$ cat config.mk
export PLATFORM = asap7
export DESIGN_NAME = muldiv_arbiter_flat
export DESIGN_NICKNAME = d
export VERILOG_FILES = /design/src/rtl/muldiv_arbiter_if.sv /design/src/rtl/muldiv_arbiter.sv /design/src/flat_wrapper.sv
export SDC_FILE = /design/constraint.sdc
export NUM_CORES = 1
export LEC_CHECK = 0
export BUFFER_PORTS_ARGS = -buffer_cell BUFx2_ASAP7_75t_R
export CORE_MARGIN = 1
export CORE_UTILIZATION = 45
export CORNER = BC
export CTS_CLUSTER_DIAMETER = 8
export DETAILED_ROUTE_END_ITERATION = 8
export PLACE_DENSITY = 0.81
export SETUP_SLACK_MARGIN = 30.0
export SLEW_MARGIN = 20
export SYNTH_ARGS = -nofsm -noshare
export SYNTH_HDL_FRONTEND = slang
export SYNTH_SLANG_ARGS = --single-unit
$ cat constraint.sdc
# times in ps, capacitances in fF
create_clock -name clk -period 230 [get_ports clk]
set_input_delay 23 -clock clk [delete_from_list [all_inputs] [get_ports clk]]
set_output_delay 23 -clock clk [all_outputs]
set_load 1 [all_outputs]
$ cat src/rtl/muldiv_arbiter_if.sv
// Request/response and multiply/divide unit bus for muldiv_arbiter.
// The arbiter uses the slave view. It serves the requesters and drives the unit.
// The master view is the environment: requesters plus the unit itself.
interface muldiv_arbiter_if;
    logic [1:0]  req_valid;
    logic [1:0]  req_ready;
    logic [3:0]  req_op0;
    logic [3:0]  req_op1;
    logic [31:0] req_a0;
    logic [31:0] req_a1;
    logic [31:0] req_b0;
    logic [31:0] req_b1;
    logic [1:0]  rsp_valid;
    logic [1:0]  rsp_ready;
    logic [31:0] rsp_hi;
    logic [31:0] rsp_lo;
    logic [3:0]  md_op;
    logic [31:0] md_a;
    logic [31:0] md_b;
    logic [31:0] md_hi;
    logic [31:0] md_lo;
    logic        md_busy;

    modport slave (
        input  req_valid, req_op0, req_op1, req_a0, req_a1, req_b0, req_b1,
        input  rsp_ready, md_hi, md_lo, md_busy,
        output req_ready, rsp_valid, rsp_hi, rsp_lo, md_op, md_a, md_b
    );

    modport master (
        output req_valid, req_op0, req_op1, req_a0, req_a1, req_b0, req_b1,
        output rsp_ready, md_hi, md_lo, md_busy,
        input  req_ready, rsp_valid, rsp_hi, rsp_lo, md_op, md_a, md_b
    );
endinterface

$ cat src/rtl/muldiv_arbiter.sv
// Two-port round-robin arbiter/sequencer for the shared multiply/divide unit.
// Each port keeps its own HI/LO shadow. When a port's accumulate or partial
// write needs the unit's HI/LO and another port's context is loaded, the
// shadow is first restored into the unit via MTLO/MTHI.
// The unit-facing outputs and rsp_valid are registered from the next state.
// They therefore change exactly when the state register does.
module muldiv_arbiter (
    input  logic            clk,
    input  logic            rst,
    muldiv_arbiter_if.slave bus
);
    typedef enum logic [2:0] {
        ST_IDLE  = 3'd0,
        ST_R_LO  = 3'd1,
        ST_R_HI  = 3'd2,
        ST_ISSUE = 3'd3,
        ST_ACC   = 3'd4,
        ST_WDIV  = 3'd5,
        ST_DONE  = 3'd6,
        ST_RESP  = 3'd7
    } state_t;

    localparam logic [3:0] OP_NOP  = 4'b0000;
    localparam logic [3:0] OP_MTLO = 4'b0100;
    localparam logic [3:0] OP_MTHI = 4'b0110;

    // READ ops are answered from the shadow and never reach the unit.
    function automatic logic is_read(input logic [3:0] op);
        return (op[3:2] == 2'b00);
    endfunction

    // Ops that only partially overwrite HI/LO, or that read them, need the owner's context.
    function automatic logic needs_ctx(input logic [3:0] op);
        logic r;
        case (op[3:1])
            3'b010, 3'b011, 3'b110, 3'b111: r = 1'b1;
            default:                        r = 1'b0;
        endcase
        return r;
    endfunction

    function automatic logic is_acc(input logic [3:0] op);
        return (op[3:2] == 2'b11);
    endfunction

    function automatic logic is_div(input logic [3:0] op);
        return (op[3:1] == 3'b101);
    endfunction

    state_t      state_r, state_nx_s;
    logic        owner_r, ctx_r, last_grant_r;
    logic [3:0]  op_r;
    logic [31:0] a_r, b_r;
    logic [31:0] shadow_hi_r [2];
    logic [31:0] shadow_lo_r [2];
    logic [3:0]  md_op_r;
    logic [31:0] md_a_r, md_b_r;
    logic [1:0]  rsp_valid_r;
    logic [31:0] rsp_hi_r, rsp_lo_r;

    logic        accept_s, grant_s;
    logic [1:0]  req_ready_s;
    logic [3:0]  sel_op_s;
    logic [31:0] sel_a_s, sel_b_s;
    logic        owner_nx_s;
    logic [3:0]  op_nx_s;
    logic [31:0] a_nx_s, b_nx_s;
    logic [3:0]  md_op_nx_s;
    logic [31:0] md_a_nx_s, md_b_nx_s;
    logic [1:0]  rsp_valid_nx_s;

    // Round-robin grant; a request is only taken while idle.
    always_comb begin
        accept_s = 1'b0;
        grant_s  = 1'b0;
        if (state_r == ST_IDLE) begin
            if (bus.req_valid == 2'b11) begin
                accept_s = 1'b1;
                grant_s  = ~last_grant_r;
            end else if (bus.req_valid == 2'b01) begin
                accept_s = 1'b1;
                grant_s  = 1'b0;
            end else if (bus.req_valid == 2'b10) begin
                accept_s = 1'b1;
                grant_s  = 1'b1;
            end else begin
                accept_s = 1'b0;
                grant_s  = 1'b0;
            end
        end else begin
            accept_s = 1'b0;
            grant_s  = 1'b0;
        end
        if (accept_s) begin
            req_ready_s = grant_s ? 2'b10 : 2'b01;
        end else begin
            req_ready_s = 2'b00;
        end
    end

    // Granted port's request, and the owner/operand values for the next cycle.
    always_comb begin
        sel_op_s   = grant_s ? bus.req_op1 : bus.req_op0;
        sel_a_s    = grant_s ? bus.req_a1  : bus.req_a0;
        sel_b_s    = grant_s ? bus.req_b1  : bus.req_b0;
        owner_nx_s = accept_s ? grant_s  : owner_r;
        op_nx_s    = accept_s ? sel_op_s : op_r;
        a_nx_s     = accept_s ? sel_a_s  : a_r;
        b_nx_s     = accept_s ? sel_b_s  : b_r;
    end

    // Next-state logic of the sequencing FSM.
    always_comb begin
        state_nx_s = state_r;
        case (state_r)
            ST_IDLE: begin
                if (!accept_s) begin
                    state_nx_s = ST_IDLE;
                end else if (is_read(sel_op_s)) begin
                    state_nx_s = ST_RESP;
                end else if ((grant_s != ctx_r) && needs_ctx(sel_op_s)) begin
                    state_nx_s = ST_R_LO;
                end else begin
                    state_nx_s = ST_ISSUE;
                end
            end
            ST_R_LO:  state_nx_s = ST_R_HI;
            ST_R_HI:  state_nx_s = ST_ISSUE;
            ST_ISSUE: begin
                if (is_acc(op_r)) begin
                    state_nx_s = ST_ACC;
                end else if (is_div(op_r)) begin
                    state_nx_s = ST_WDIV;
                end else begin
                    state_nx_s = ST_DONE;
                end
            end
            ST_ACC:   state_nx_s = ST_DONE;
            ST_WDIV: begin
                // The unit writes HI/LO on the edge that ends the first non-busy cycle.
                if (bus.md_busy) begin
                    state_nx_s = ST_WDIV;
                end else begin
                    state_nx_s = ST_DONE;
                end
            end
            ST_DONE:  state_nx_s = ST_RESP;
            ST_RESP: begin
                if (bus.rsp_ready[owner_r]) begin
                    state_nx_s = ST_IDLE;
                end else begin
                    state_nx_s = ST_RESP;
                end
            end
            default:  state_nx_s = ST_IDLE;
        endcase
    end

    // Unit drive and response-valid values for the state being entered.
    always_comb begin
        md_op_nx_s = OP_NOP;
        md_a_nx_s  = md_a_r;
        md_b_nx_s  = md_b_r;
        case (state_nx_s)
            ST_R_LO: begin
                md_op_nx_s = OP_MTLO;
                md_a_nx_s  = shadow_lo_r[owner_nx_s];
            end
            ST_R_HI: begin
                md_op_nx_s = OP_MTHI;
                md_a_nx_s  = shadow_hi_r[owner_nx_s];
            end
            ST_ISSUE: begin
                md_op_nx_s = op_nx_s;
                md_a_nx_s  = a_nx_s;
                md_b_nx_s  = b_nx_s;
            end
            default: begin
                md_op_nx_s = OP_NOP;
            end
        endcase
        if (state_nx_s == ST_RESP) begin
            rsp_valid_nx_s = owner_nx_s ? 2'b10 : 2'b01;
        end else begin
            rsp_valid_nx_s = 2'b00;
        end
    end

    // FSM state, latched request, loaded context and round-robin pointer.
    always_ff @(posedge clk) begin
        if (rst) begin
            state_r      <= ST_IDLE;
            owner_r      <= 1'b0;
            op_r         <= 4'b0000;
            a_r          <= 32'd0;
            b_r          <= 32'd0;
            ctx_r        <= 1'b0;
            last_grant_r <= 1'b1;
        end else begin
            state_r <= state_nx_s;
            owner_r <= owner_nx_s;
            op_r    <= op_nx_s;
            a_r     <= a_nx_s;
            b_r     <= b_nx_s;
            if (accept_s) begin
                last_grant_r <= grant_s;
            end
            if (state_r == ST_ISSUE) begin
                ctx_r <= owner_r;
            end
        end
    end

    // Per-port HI/LO shadows and the response data register.
    always_ff @(posedge clk) begin
        if (rst) begin
            for (int i = 0; i < 2; i++) begin
                shadow_hi_r[i] <= 32'd0;
                shadow_lo_r[i] <= 32'd0;
            end
            rsp_hi_r <= 32'd0;
            rsp_lo_r <= 32'd0;
        end else if (state_r == ST_DONE) begin
            shadow_hi_r[owner_r] <= bus.md_hi;
            shadow_lo_r[owner_r] <= bus.md_lo;
            rsp_hi_r             <= bus.md_hi;
            rsp_lo_r             <= bus.md_lo;
        end else if (accept_s && is_read(sel_op_s)) begin
            rsp_hi_r <= shadow_hi_r[grant_s];
            rsp_lo_r <= shadow_lo_r[grant_s];
        end
    end

    // Registered unit drive and response valid.
    always_ff @(posedge clk) begin
        if (rst) begin
            md_op_r     <= OP_NOP;
            md_a_r      <= 32'd0;
            md_b_r      <= 32'd0;
            rsp_valid_r <= 2'b00;
        end else begin
            md_op_r     <= md_op_nx_s;
            md_a_r      <= md_a_nx_s;
            md_b_r      <= md_b_nx_s;
            rsp_valid_r <= rsp_valid_nx_s;
        end
    end

    assign bus.req_ready = req_ready_s;
    assign bus.rsp_valid = rsp_valid_r;
    assign bus.rsp_hi    = rsp_hi_r;
    assign bus.rsp_lo    = rsp_lo_r;
    assign bus.md_op     = md_op_r;
    assign bus.md_a      = md_a_r;
    assign bus.md_b      = md_b_r;
endmodule

$ cat src/flat_wrapper.sv
// flat-port wrapper written by rule: the top's interface ports become plain ports
module muldiv_arbiter_flat 
  (clk, rst, bus_req_valid, bus_req_op0, bus_req_op1, bus_req_a0, bus_req_a1, bus_req_b0, bus_req_b1, bus_rsp_ready, bus_md_hi, bus_md_lo, bus_md_busy, bus_req_ready, bus_rsp_valid, bus_rsp_hi, bus_rsp_lo, bus_md_op, bus_md_a, bus_md_b);
  muldiv_arbiter_if bus_i ();
  input  logic clk;
  input  logic rst;
  input wire logic [$bits(bus_i.req_valid)-1:0] bus_req_valid;
  input wire logic [$bits(bus_i.req_op0)-1:0] bus_req_op0;
  input wire logic [$bits(bus_i.req_op1)-1:0] bus_req_op1;
  input wire logic [$bits(bus_i.req_a0)-1:0] bus_req_a0;
  input wire logic [$bits(bus_i.req_a1)-1:0] bus_req_a1;
  input wire logic [$bits(bus_i.req_b0)-1:0] bus_req_b0;
  input wire logic [$bits(bus_i.req_b1)-1:0] bus_req_b1;
  input wire logic [$bits(bus_i.rsp_ready)-1:0] bus_rsp_ready;
  input wire logic [$bits(bus_i.md_hi)-1:0] bus_md_hi;
  input wire logic [$bits(bus_i.md_lo)-1:0] bus_md_lo;
  input wire logic [$bits(bus_i.md_busy)-1:0] bus_md_busy;
  output wire logic [$bits(bus_i.req_ready)-1:0] bus_req_ready;
  output wire logic [$bits(bus_i.rsp_valid)-1:0] bus_rsp_valid;
  output wire logic [$bits(bus_i.rsp_hi)-1:0] bus_rsp_hi;
  output wire logic [$bits(bus_i.rsp_lo)-1:0] bus_rsp_lo;
  output wire logic [$bits(bus_i.md_op)-1:0] bus_md_op;
  output wire logic [$bits(bus_i.md_a)-1:0] bus_md_a;
  output wire logic [$bits(bus_i.md_b)-1:0] bus_md_b;
  assign bus_i.req_valid = bus_req_valid;
  assign bus_i.req_op0 = bus_req_op0;
  assign bus_i.req_op1 = bus_req_op1;
  assign bus_i.req_a0 = bus_req_a0;
  assign bus_i.req_a1 = bus_req_a1;
  assign bus_i.req_b0 = bus_req_b0;
  assign bus_i.req_b1 = bus_req_b1;
  assign bus_i.rsp_ready = bus_rsp_ready;
  assign bus_i.md_hi = bus_md_hi;
  assign bus_i.md_lo = bus_md_lo;
  assign bus_i.md_busy = bus_md_busy;
  assign bus_req_ready = bus_i.req_ready;
  assign bus_rsp_valid = bus_i.rsp_valid;
  assign bus_rsp_hi = bus_i.rsp_hi;
  assign bus_rsp_lo = bus_i.rsp_lo;
  assign bus_md_op = bus_i.md_op;
  assign bus_md_a = bus_i.md_a;
  assign bus_md_b = bus_i.md_b;
  muldiv_arbiter u_core (.clk(clk), .rst(rst), .bus(bus_i));
endmodule
==> run metrics, run 1 <==
GP Congestion=0.6239; failing checks=setup timing; Die Y=25.93 um; Area contributors post-synth=DFFHQNx1, OA21x2, OA211x2; grt ovf=0; worst hold slack=1.418 ps; Final min period=about 270 ps; HP Class=in2reg; Max-cap violations=0; Root Buffer=BUFx8; drt first pass iters=4; largest net degree at the start of global routing=84; sw frac=0.3831; post-route clock period utilization=1.156; unrepaired setup endpoints after global routing=true; most frequent cells in the layout=BUFx2, DFFHQNx1, INVx1; area of the multi-input gates=136.8 um2; Async SR Flop Fraction=0; combinational share of power=0.554; vias in the first global route=21630; status=complete, but fails checks; CTS buffer count=25; synthesized flop and latch total=336; Fill cells=2391; Max clock buf depth=3; Avg Cell Area, Syn=0.1243 um2; leading cell type in the layout, fill and taps excluded=BUFx2; Int Pwr=7.937 mW; data required time of the worst path=289 ps; # IOs=343; relative slew slack=0.3649; Worst-Skew Late Latency=between 70 and 80 ps; ANT cells=0; Die W=25.93 um; Wirelength per Cell=2.740 um; Post-Syn Nets=2279; nets=3211; FF+latch area=about 100 um2; clk sinks=336; utilization after layout=0.6283; PwrDens=36110 nW/um2; Layout area overhead=38.30%; f_max=3760 MHz; pre-CTS setup slack=-23.49 ps; Slew Limit Fails=0; Seq pwr share=0.269; leak pwr=250.7 nW; starting density of the core=0.4543; clock slew at reported path FFs=13 ps; CP Class=reg2reg; share of the synthesized area in the top cell type=0.3803; Top FF cell, synth=DFFHQNx1; final setup fails=173; die area=between 600 and 700 um2; CP Capture Type=flip-flop; maximum vdd drop=0.01264 V; Core Box Area=567.1 um2; Post-Synthesis Cells=2072; placed instance area=a little under 300 um2; Setup TNS=-3773 ps; HPWL Detailed=roughly 5.4 mm; total number of vias=24680; Startpoint Class=flip-flop; cell taking the most area after synthesis=DFFHQNx1; port bufs=between 300 and 400; Clk pwr share=0.176; layout cell share with drive strength beyond 1=0.5428; Overall Global Routing Usage=0.1435; vias per std cell=7.714; Detail Route Antenna Nets=0; CP max FO=32; Final Cell Area=356.3 um2; final hold vios=0; Cell Area, Synth=257.6 um2; starting DRC count in detailed routing=between 500 and 600; CP arrival=325 ps; register area share after synthesis=0.3803; DR DRC count=0; post-route insts no fill=3199; Netlist cell types=27; FP Rows=88; Synth warnings=1; WL final=a little under 9 mm; sw power=4.930 mW; global-route wire length before repair=12.28 mm; Final Skew=about 9.0 ps; TritonCTS clock tree=done; H-tree level count=1; Total Power=12.87 mW; post-route setup slack=-35.96 ps; Post-Place Cells=2506; Worst Tran Pin Value=203.2 ps
==> path summary, 6_finish.rpt <==
path | cells past startpoint | endpoint | start | slack, ps
max | 10 | u_core.bus.md_b[19] | u_core.state_r[0] | -36
min reg2reg | 2 | u_core.bus.md_b[30] | u_core.bus.md_b[30] | 48
min | 6 | u_core.b_r[29] | bus_req_b0[29] | 1
max reg2reg | 10 | u_core.bus.md_b[19] | u_core.state_r[0] | -36
==> registers in the layout (all words and copies together) (netlist names), 2 cells and up <==
name / cells
u_core.shadow_hi_r: 64
u_core.bus.rsp_valid: 2
u_core.bus.rsp_hi: 32
u_core.bus.md_op: 4
u_core.state_r: 3
u_core.shadow_lo_r: 64
u_core.bus.md_a: 32
u_core.b_r: 32
u_core.op_r: 4
u_core.bus.rsp_lo: 32
u_core.bus.md_b: 32
u_core.a_r: 32
==> cell usage after synthesis (2+ instances only) <==
cell type / n
AOI21x1: 3
OR2x2: 3
INVx1: 210
AO21x1: 73
AOI22x1: 64
OA211x2: 163
OAI21x1: 128
BUFx3: 9
AOI211x1: 34
DFFHQNx1: 336
BUFx2: 193
OR3x1: 167
AND2x2: 102
NOR2x1: 77
AO32x1: 2
OR4x1: 66
NAND2x1: 197
OA21x2: 199
AND3x1: 38
==> repair_timing <==
| action | in CTS | in global routing |
|---|---|---|
| pin swaps | 37 | 17 |
| hold buffers | 518 | 77 |
| endpoints found under the hold margin | 298 | 74 |
| setup buffers | 9 | 18 |
| gates cloned | 15 | 10 |
| endpoints found under the setup margin | 296 | 318 |
| gates resized for setup | 67 | 26 |
==> critical path: stages (launching register included) <==
cell	delay (ps)
DFFHQNx2	45
BUFx6f	16
OA21x2	18
AO22x1	18
AO32x1	22
NOR2x1	14
OR3x2	34
BUFx6f	17
BUFx12f	14
OA21x2	26
AOI211x1	12
==> power by group through the flow <==
stage / Sequential, mW / Clock [mW] / Combinational [mW]
floorplan: 3.50 / 0 / 5.04
global placement: 3.52 / 0 / 6.01
detailed placement: 3.53 / 0 / 6.08
CTS: 3.45 / 2.26 / 6.79
global route: 3.48 / 2.33 / 7.33
finish: 3.47 / 2.27 / 7.13
==> final cells by class <==
| type | count | area share |
|---|---|---|
| Clock inverter | 14 | 0.01039 |
| Inverter | 211 | 0.02615 |
| Timing Repair Buffer | 1106 | 0.2638 |
| Sequential cell | 336 | 0.2751 |
| Multi-Input combinational cell | 1324 | 0.3839 |
| Clock buffer | 32 | 0.02635 |
| Tap cell | 176 | 0.01440 |
==> per-layer routing <==
| metal | GRT usage | vias to the layer above | routed length, um |
|---|---|---|---|
| M6 | 0.001023 | 4 | 8 |
| M2 | 0.3214 | 13010 | 2821 |
| M3 | 0.2989 | 2407 | 4355 |
| M7 | 0.0005828 | - | 8 |
| M5 | 0.02831 | 6 | 302 |
| M4 | 0.04615 | 280 | 1269 |
| M1 | - | 8966 | - |
==> logic make-up after synthesis <==
logic type	count (synthesis)	synth area share
compound gates	670	0.2998
flops	336	0.3803
buf+inv	413	0.09360
xor+xnor	1	0.0006225
simple gates	652	0.2257
No activity file was read; power rests on OpenSTA's default activity.
==> run 2, diff against run 1 <==
--- a/config.mk
+++ b/config.mk
@@ -5,13 +5,14 @@
 export SDC_FILE = /design/constraint.sdc
 export NUM_CORES = 1
 export LEC_CHECK = 0
-export BUFFER_PORTS_ARGS = -buffer_cell BUFx2_ASAP7_75t_R
 export CORE_MARGIN = 1
 export CORE_UTILIZATION = 45
 export CORNER = BC
 export CTS_CLUSTER_DIAMETER = 8
 export DETAILED_ROUTE_END_ITERATION = 8
-export PLACE_DENSITY = 0.81
+export DONT_BUFFER_PORTS = 1
+export MAX_ROUTING_LAYER = M5
+export PLACE_DENSITY = 0.75
 export SETUP_SLACK_MARGIN = 30.0
 export SLEW_MARGIN = 20
 export SYNTH_ARGS = -nofsm -noshare
==> run metrics, run 2 (synthesized netlist as in run 1, its figures left out) <==
HPWL Detailed=5.112 mm (-4.7%); global-route wire length before repair=11.17 mm (-9.0%); CP Capture Type=flip-flop; cell mode on critical path=BUFx3; CP Cell Sequence=NAND3x1 -> AO211x2 -> BUFx3 -> BUFx6f -> BUFx6f -> NAND2x2 -> AO21x1 -> AOI211x1 -> BUFx3 -> NOR2x2 -> BUFx3 -> AOI211x1; Final Skew=8.421 ps (-0.5392 ps); Die W=25.93 um (unchanged); Total Power=12.83 mW (-0.28%); starting density of the core=0.4543 (unchanged); Worst Tran Pin Value=276.3 ps (+73.09 ps); CP Class=reg2reg; CTS buffer count=26 (+4.0%); data required time of the worst path=289 ps (about the same); GP Congestion=0.6806 (+9.1%); total number of vias=24480 (-0.81%); min-delay src=bus_req_a1[3]; Hold Path Stages=6 (unchanged); final setup fails=176 (+1.7%); Top delay family on crit path=buffers and inverters; leak pwr=248.1 nW (-1.0%); Layout area overhead=36.12%; final hold vios=0 (unchanged); unrepaired setup endpoints after global routing=true; # IOs=343 (unchanged); Worst Hold End=u_core.a_r[3]; vias in the first global route=19180 (-11%); starting DRC count in detailed routing=546 (-3.7%); Fill cells=2440 (+2.0%); clock slew at reported path FFs=17 ps (+5 ps); utilization after layout=0.6184 (-0.009924); drt first pass iters=4 (unchanged); TritonCTS clock tree=done; placed instance area=262.3 um2 (-9.3%); Die Y=25.93 um (unchanged); Critical R2R Launch=u_core.state_r[1]; Regs by FF count=u_core.shadow_hi_r: 64 flops, u_core.shadow_lo_r: 64 flops; die area=672.2 um2 (unchanged); CP arrival=331 ps (+5 ps); nets=3104 (-3.3%); Detail Route Antenna Nets=0 (unchanged); HP Class=in2reg; Core Box Area=567.1 um2 (unchanged); PwrDens=36590 nW/um2 (+1.3%); post-route setup slack=-41.67 ps (-5.716 ps); Final Cell Area=350.7 um2 (-1.6%); vias per std cell=7.913 (+2.6%); post-route clock period utilization=1.181 (+0.02485); status=complete, but fails checks; Overall Global Routing Usage=0.1704 (+0.02684); R2R Setup Slk=-42 ps (-6 ps); clk sinks=336 (unchanged); Startpoint Class=flip-flop; FP Rows=88 (unchanged); DR DRC count=0 (unchanged); CP max FO=7 (-78%); Worst-Skew Late Latency=76 ps (about the same); CP peak stage delay=43 ps (-3 ps); failing checks=setup timing; port bufs=0 (-100%); WL final=8.952 mm (+2.1%); H-tree level count=1 (unchanged); slowest CP cell=DFFHQNx1; reg2reg end=u_core.bus.md_b[31]; maximum vdd drop=0.01467 V (+16%); Root Buffer=BUFx8; layout cell share with drive strength beyond 1=0.5255 (-0.01730); Slew Limit Fails=0 (unchanged); Final min period=271.7 ps (+5.716 ps); relative slew slack=0.1366 (-0.2284); Max clock buf depth=3 (unchanged); worst-case reg-to-reg path depth=12 (+2); largest net degree at the start of global routing=238 (+180%); f_max=3681 MHz (-2.1%); Wirelength per Cell=2.894 um (+5.6%); Max-cap violations=0 (unchanged); grt ovf=0 (unchanged); leading cell type in the layout, fill and taps excluded=BUFx2; most frequent cells in the layout=BUFx2, DFFHQNx1, INVx1; count of buffer and inverter cells on the critical path=5 (+2); ANT cells=0 (unchanged)
[run 2: final cells by class]
cell class	instances	area [um2]	share of cell area
timing repair buffer	996	87.70	0.2501
inverter	211	9.302	0.02652
clock buffer	28	8.296	0.02366
tap	176	5.132	0.01463
multi-input combinational	1326	136.9	0.3903
sequential	336	97.98	0.2794
clock inverter	20	5.409	0.01542
[run 2: routing by layer]
metal	track usage	wire [um]	vias to the layer above
M2	0.3043	2876	12970
M4	0.04287	1320	337
M7	-	0	-
M5	0.03441	393	0
M6	-	0	0
M1	-	-	8757
M3	0.2573	4362	2414
[run 2: worst max path at each step]
stage	start	endpoint	slack (ps)	cells past startpoint
floorplan	u_core.state_r[1]	u_core.bus.md_a[14]	-21	11
global placement	u_core.state_r[0]	u_core.bus.rsp_lo[3]	-29	8
detailed placement	rst	u_core.shadow_hi_r[1][26]	-38	4
CTS	u_core.state_r[2]	u_core.bus.md_b[28]	-36	12
global route	u_core.state_r[1]	u_core.bus.md_b[31]	-50	12
finish	u_core.state_r[1]	u_core.bus.md_b[31]	-42	12
[run 2: repair_timing]
item,in CTS,in global routing
setup buffers,18,25
endpoints found under the setup margin,320,310
hold buffers,451,345
pin swaps,16,58
gates resized for setup,100,64
endpoints found under the hold margin,329,141
cloned,21,18
[run 2: per-stage QoR]
step,setup TNS (ps),setup WS (ps),std cells,hold slack [ps]
2_1_floorplan,-2153,-21.48,2072,26.88
6_report,-4937,-41.67,3093,0.6625
3_3_place_gp,-3764,-28.98,2165,27.80
3_5_place_dp,-7678,-38.39,2165,27.97
5_1_grt,-5868,-49.60,3093,-0.4411
4_1_cts,-3907,-35.69,2703,-37.66
[run 2: report_power, final]
| part | internal, mW | switching (mW) | total [mW] |
|---|---|---|---|
| Sequential | 3.18 | 0.284 | 3.47 |
| Combinational | 3.43 | 3.69 | 7.12 |
| Clock | 1.14 | 1.10 | 2.24 |
| Total | 7.76 | 5.07 | 12.8 |
[run 2: worst register-to-register path: stages, from the launching register on]
cell	delay (ps)
DFFHQNx1	43
NAND3x1	19
AO211x2	25
BUFx3	15
BUFx6f	12
BUFx6f	13
NAND2x2	7
AO21x1	16
AOI211x1	20
BUFx3	24
NOR2x2	21
BUFx3	25
AOI211x1	16
==> run 3, diff against run 2 <==
--- a/config.mk
+++ b/config.mk
@@ -5,7 +5,7 @@
 export SDC_FILE = /design/constraint.sdc
 export NUM_CORES = 1
 export LEC_CHECK = 0
-export CORE_MARGIN = 1
+export CORE_MARGIN = 2
 export CORE_UTILIZATION = 45
 export CORNER = BC
 export CTS_CLUSTER_DIAMETER = 8
@@ -18,3 +18,4 @@
 export SYNTH_ARGS = -nofsm -noshare
 export SYNTH_HDL_FRONTEND = slang
 export SYNTH_SLANG_ARGS = --single-unit
+export TNS_END_PERCENT = 20
==> run metrics, run 3 (synthesized netlist as in run 1, its figures left out) <==
HP Class=in2reg; post-route setup slack=-36.61 ps (+5.066 ps); Regs by FF count=u_core.shadow_hi_r: 64 flops, u_core.shadow_lo_r: 64 flops; Core Box Area=567.1 um2 (unchanged); die area=779.9 um2 (+16%); Slew Limit Fails=0 (unchanged); utilization after layout=0.5992 (-0.01923); Detail Route Antenna Nets=0 (unchanged); global-route wire length before repair=11.47 mm (+2.7%); vias per std cell=7.856 (-0.72%); Wirelength per Cell=2.992 um (+3.4%); CP arrival=334 ps (+3 ps); GP Congestion=0.6620 (-2.7%); Max-cap violations=0 (unchanged); Post-Place Cells=2170 (+0.23%); vias in the first global route=19140 (-0.21%); FP Rows=88 (unchanged); data required time of the worst path=297 ps (+8 ps); H-tree level count=1 (unchanged); Die W=27.93 um (+7.7%); CP Class=reg2reg; failing checks=setup timing; CP Capture Type=flip-flop; post-route clock period utilization=1.159 (-0.02203); Root Buffer=BUFx8; layout cell share with drive strength beyond 1=0.5139 (-0.01167); Worst Tran Pin Value=297.0 ps (+20.65 ps); largest net degree at the start of global routing=236 (-0.84%); Final Skew=7.904 ps (-0.5172 ps); worst hold slack=3.042 ps (+2.380 ps); DR DRC count=0 (unchanged); HPWL Detailed=5.429 mm (+6.2%); leading cell type in the layout, fill and taps excluded=BUFx2; final setup fails=252 (+43%); f_max=3751 MHz (+1.9%); clock slew at reported path FFs=14 ps (-3 ps); relative slew slack=0.07202 (-0.06454); status=complete, but fails checks; leak pwr=234.2 nW (-5.6%); total number of vias=23750 (-3.0%); starting DRC count in detailed routing=560 (+2.6%); Worst-Skew Late Latency=74 ps (-2 ps); PwrDens=37140 nW/um2 (+1.5%); port bufs=0 (unchanged); TritonCTS clock tree=done; M3 routed wirelength=4.251 mm (-2.5%); grt ovf=0 (unchanged); Layout area overhead=31.88%; CP max FO=36 (+29); Final min period=266.6 ps (-5.066 ps); M4 wire length=1.339 mm (+1.4%); Startpoint Class=flip-flop; clk sinks=336 (unchanged); most frequent cells in the layout=BUFx2, DFFHQNx1, INVx1; Max clock buf depth=3 (unchanged); Fill cells=2336 (-4.3%); drt first pass iters=4 (unchanged); post-route insts no fill=3023 (-2.3%); maximum vdd drop=0.01086 V (-26%); nets=3036 (-2.2%); ANT cells=0 (unchanged); M2 WL=2.977 mm (+3.5%); starting density of the core=0.4543 (unchanged); Total Power=12.62 mW (-1.6%); Die Y=27.93 um (+7.7%); CTS buffer count=25 (-3.8%); Overall Global Routing Usage=0.1524 (-0.01796); final hold vios=0 (unchanged); # IOs=343 (unchanged); unrepaired setup endpoints after global routing=true; WL final=9.044 mm (+1.0%)
==> run 3: changes by cell type in the layout (fill, tap and decap cells not counted), moves of 6 or more <==
cell and delta:
BUFx6f -6, AND2x2 +6, BUFx4 -7, AND2x4 -6, BUFx3 -12, BUFx2 -31, BUFx12f -19
==> run 3: layout make-up <==
cell class	count	area (um2)	share of cell area
multi-input cells	1324	136.3	0.4011
flip-flops and latches	336	98.01	0.2884
repair buffers	931	79.43	0.2338
inverters	211	9.273	0.02729
clock buffers	30	9.040	0.02660
well taps	176	5.132	0.01510
clock inverters	15	2.624	0.007724
==> run 3: final timing paths <==
| kind | slack, ps | cells past startpoint | to | from |
|---|---|---|---|---|
| worst min register to register | 48 | 2 | u_core.bus.md_b[28] | u_core.bus.md_b[28] |
| worst max-delay path | -37 | 8 | u_core.bus.rsp_lo[18] | u_core.state_r[2] |
| worst min-delay path | 3 | 5 | u_core.shadow_hi_r[0][23] | bus_md_hi[23] |
| worst max register to register | -37 | 8 | u_core.bus.rsp_lo[18] | u_core.state_r[2] |
==> run 3: what timing repair did <==
item                                   in CTS  in global routing
setup endpoints to repair                 294                316
setup buffers                              13                  5
endpoints found under the hold margin     326                159
cloned                                     12                  8
hold buffers                              450                318
pin swaps                                  14                 44
resized for setup                          56                 41
==> run 3: where the power goes <==
part | leakage (nW) | switching, mW | internal, mW
logic | 168 | 3.61 | 3.35
clock network | 10.8 | 1.00 | 1.19
registers | 54.9 | 0.284 | 3.19
==> run 3: per-stage QoR <==
step / setup TNS (ps) / area (um2) / setup slack, ps
2_1_floorplan: -2360 / 258.5 / -21.52
3_3_place_gp: -2429 / 262.5 / -24.81
3_5_place_dp: -3894 / 262.5 / -29.90
4_1_cts: -2553 / 312.4 / -21.62
5_1_grt: -4937 / 339.8 / -36.85
6_report: -4057 / 339.8 / -36.61
==> run 3: worst max-delay path, stage by stage, from the launching register on <==
cell and delay, ps:
DFFHQNx1 44, NAND3x1 21, AO211x2 27, BUFx3 29, BUFx6f 25, NAND2x1 10
OA211x2 32, OR3x1 21, OA211x2 25
==> run 3: layer usage <==
| metal | share of wire | global-route usage | vias up |
|---|---|---|---|
| M1 | - | - | 8616 |
| M2 | 0.33 | 0.2602 | 12610 |
| M3 | 0.47 | 0.2284 | 2210 |
| M4 | 0.15 | 0.05149 | 314 |
| M5 | 0.052 | 0.03264 | 0 |
| M6 | 0 | - | 0 |
| M7 | 0 | - | - |
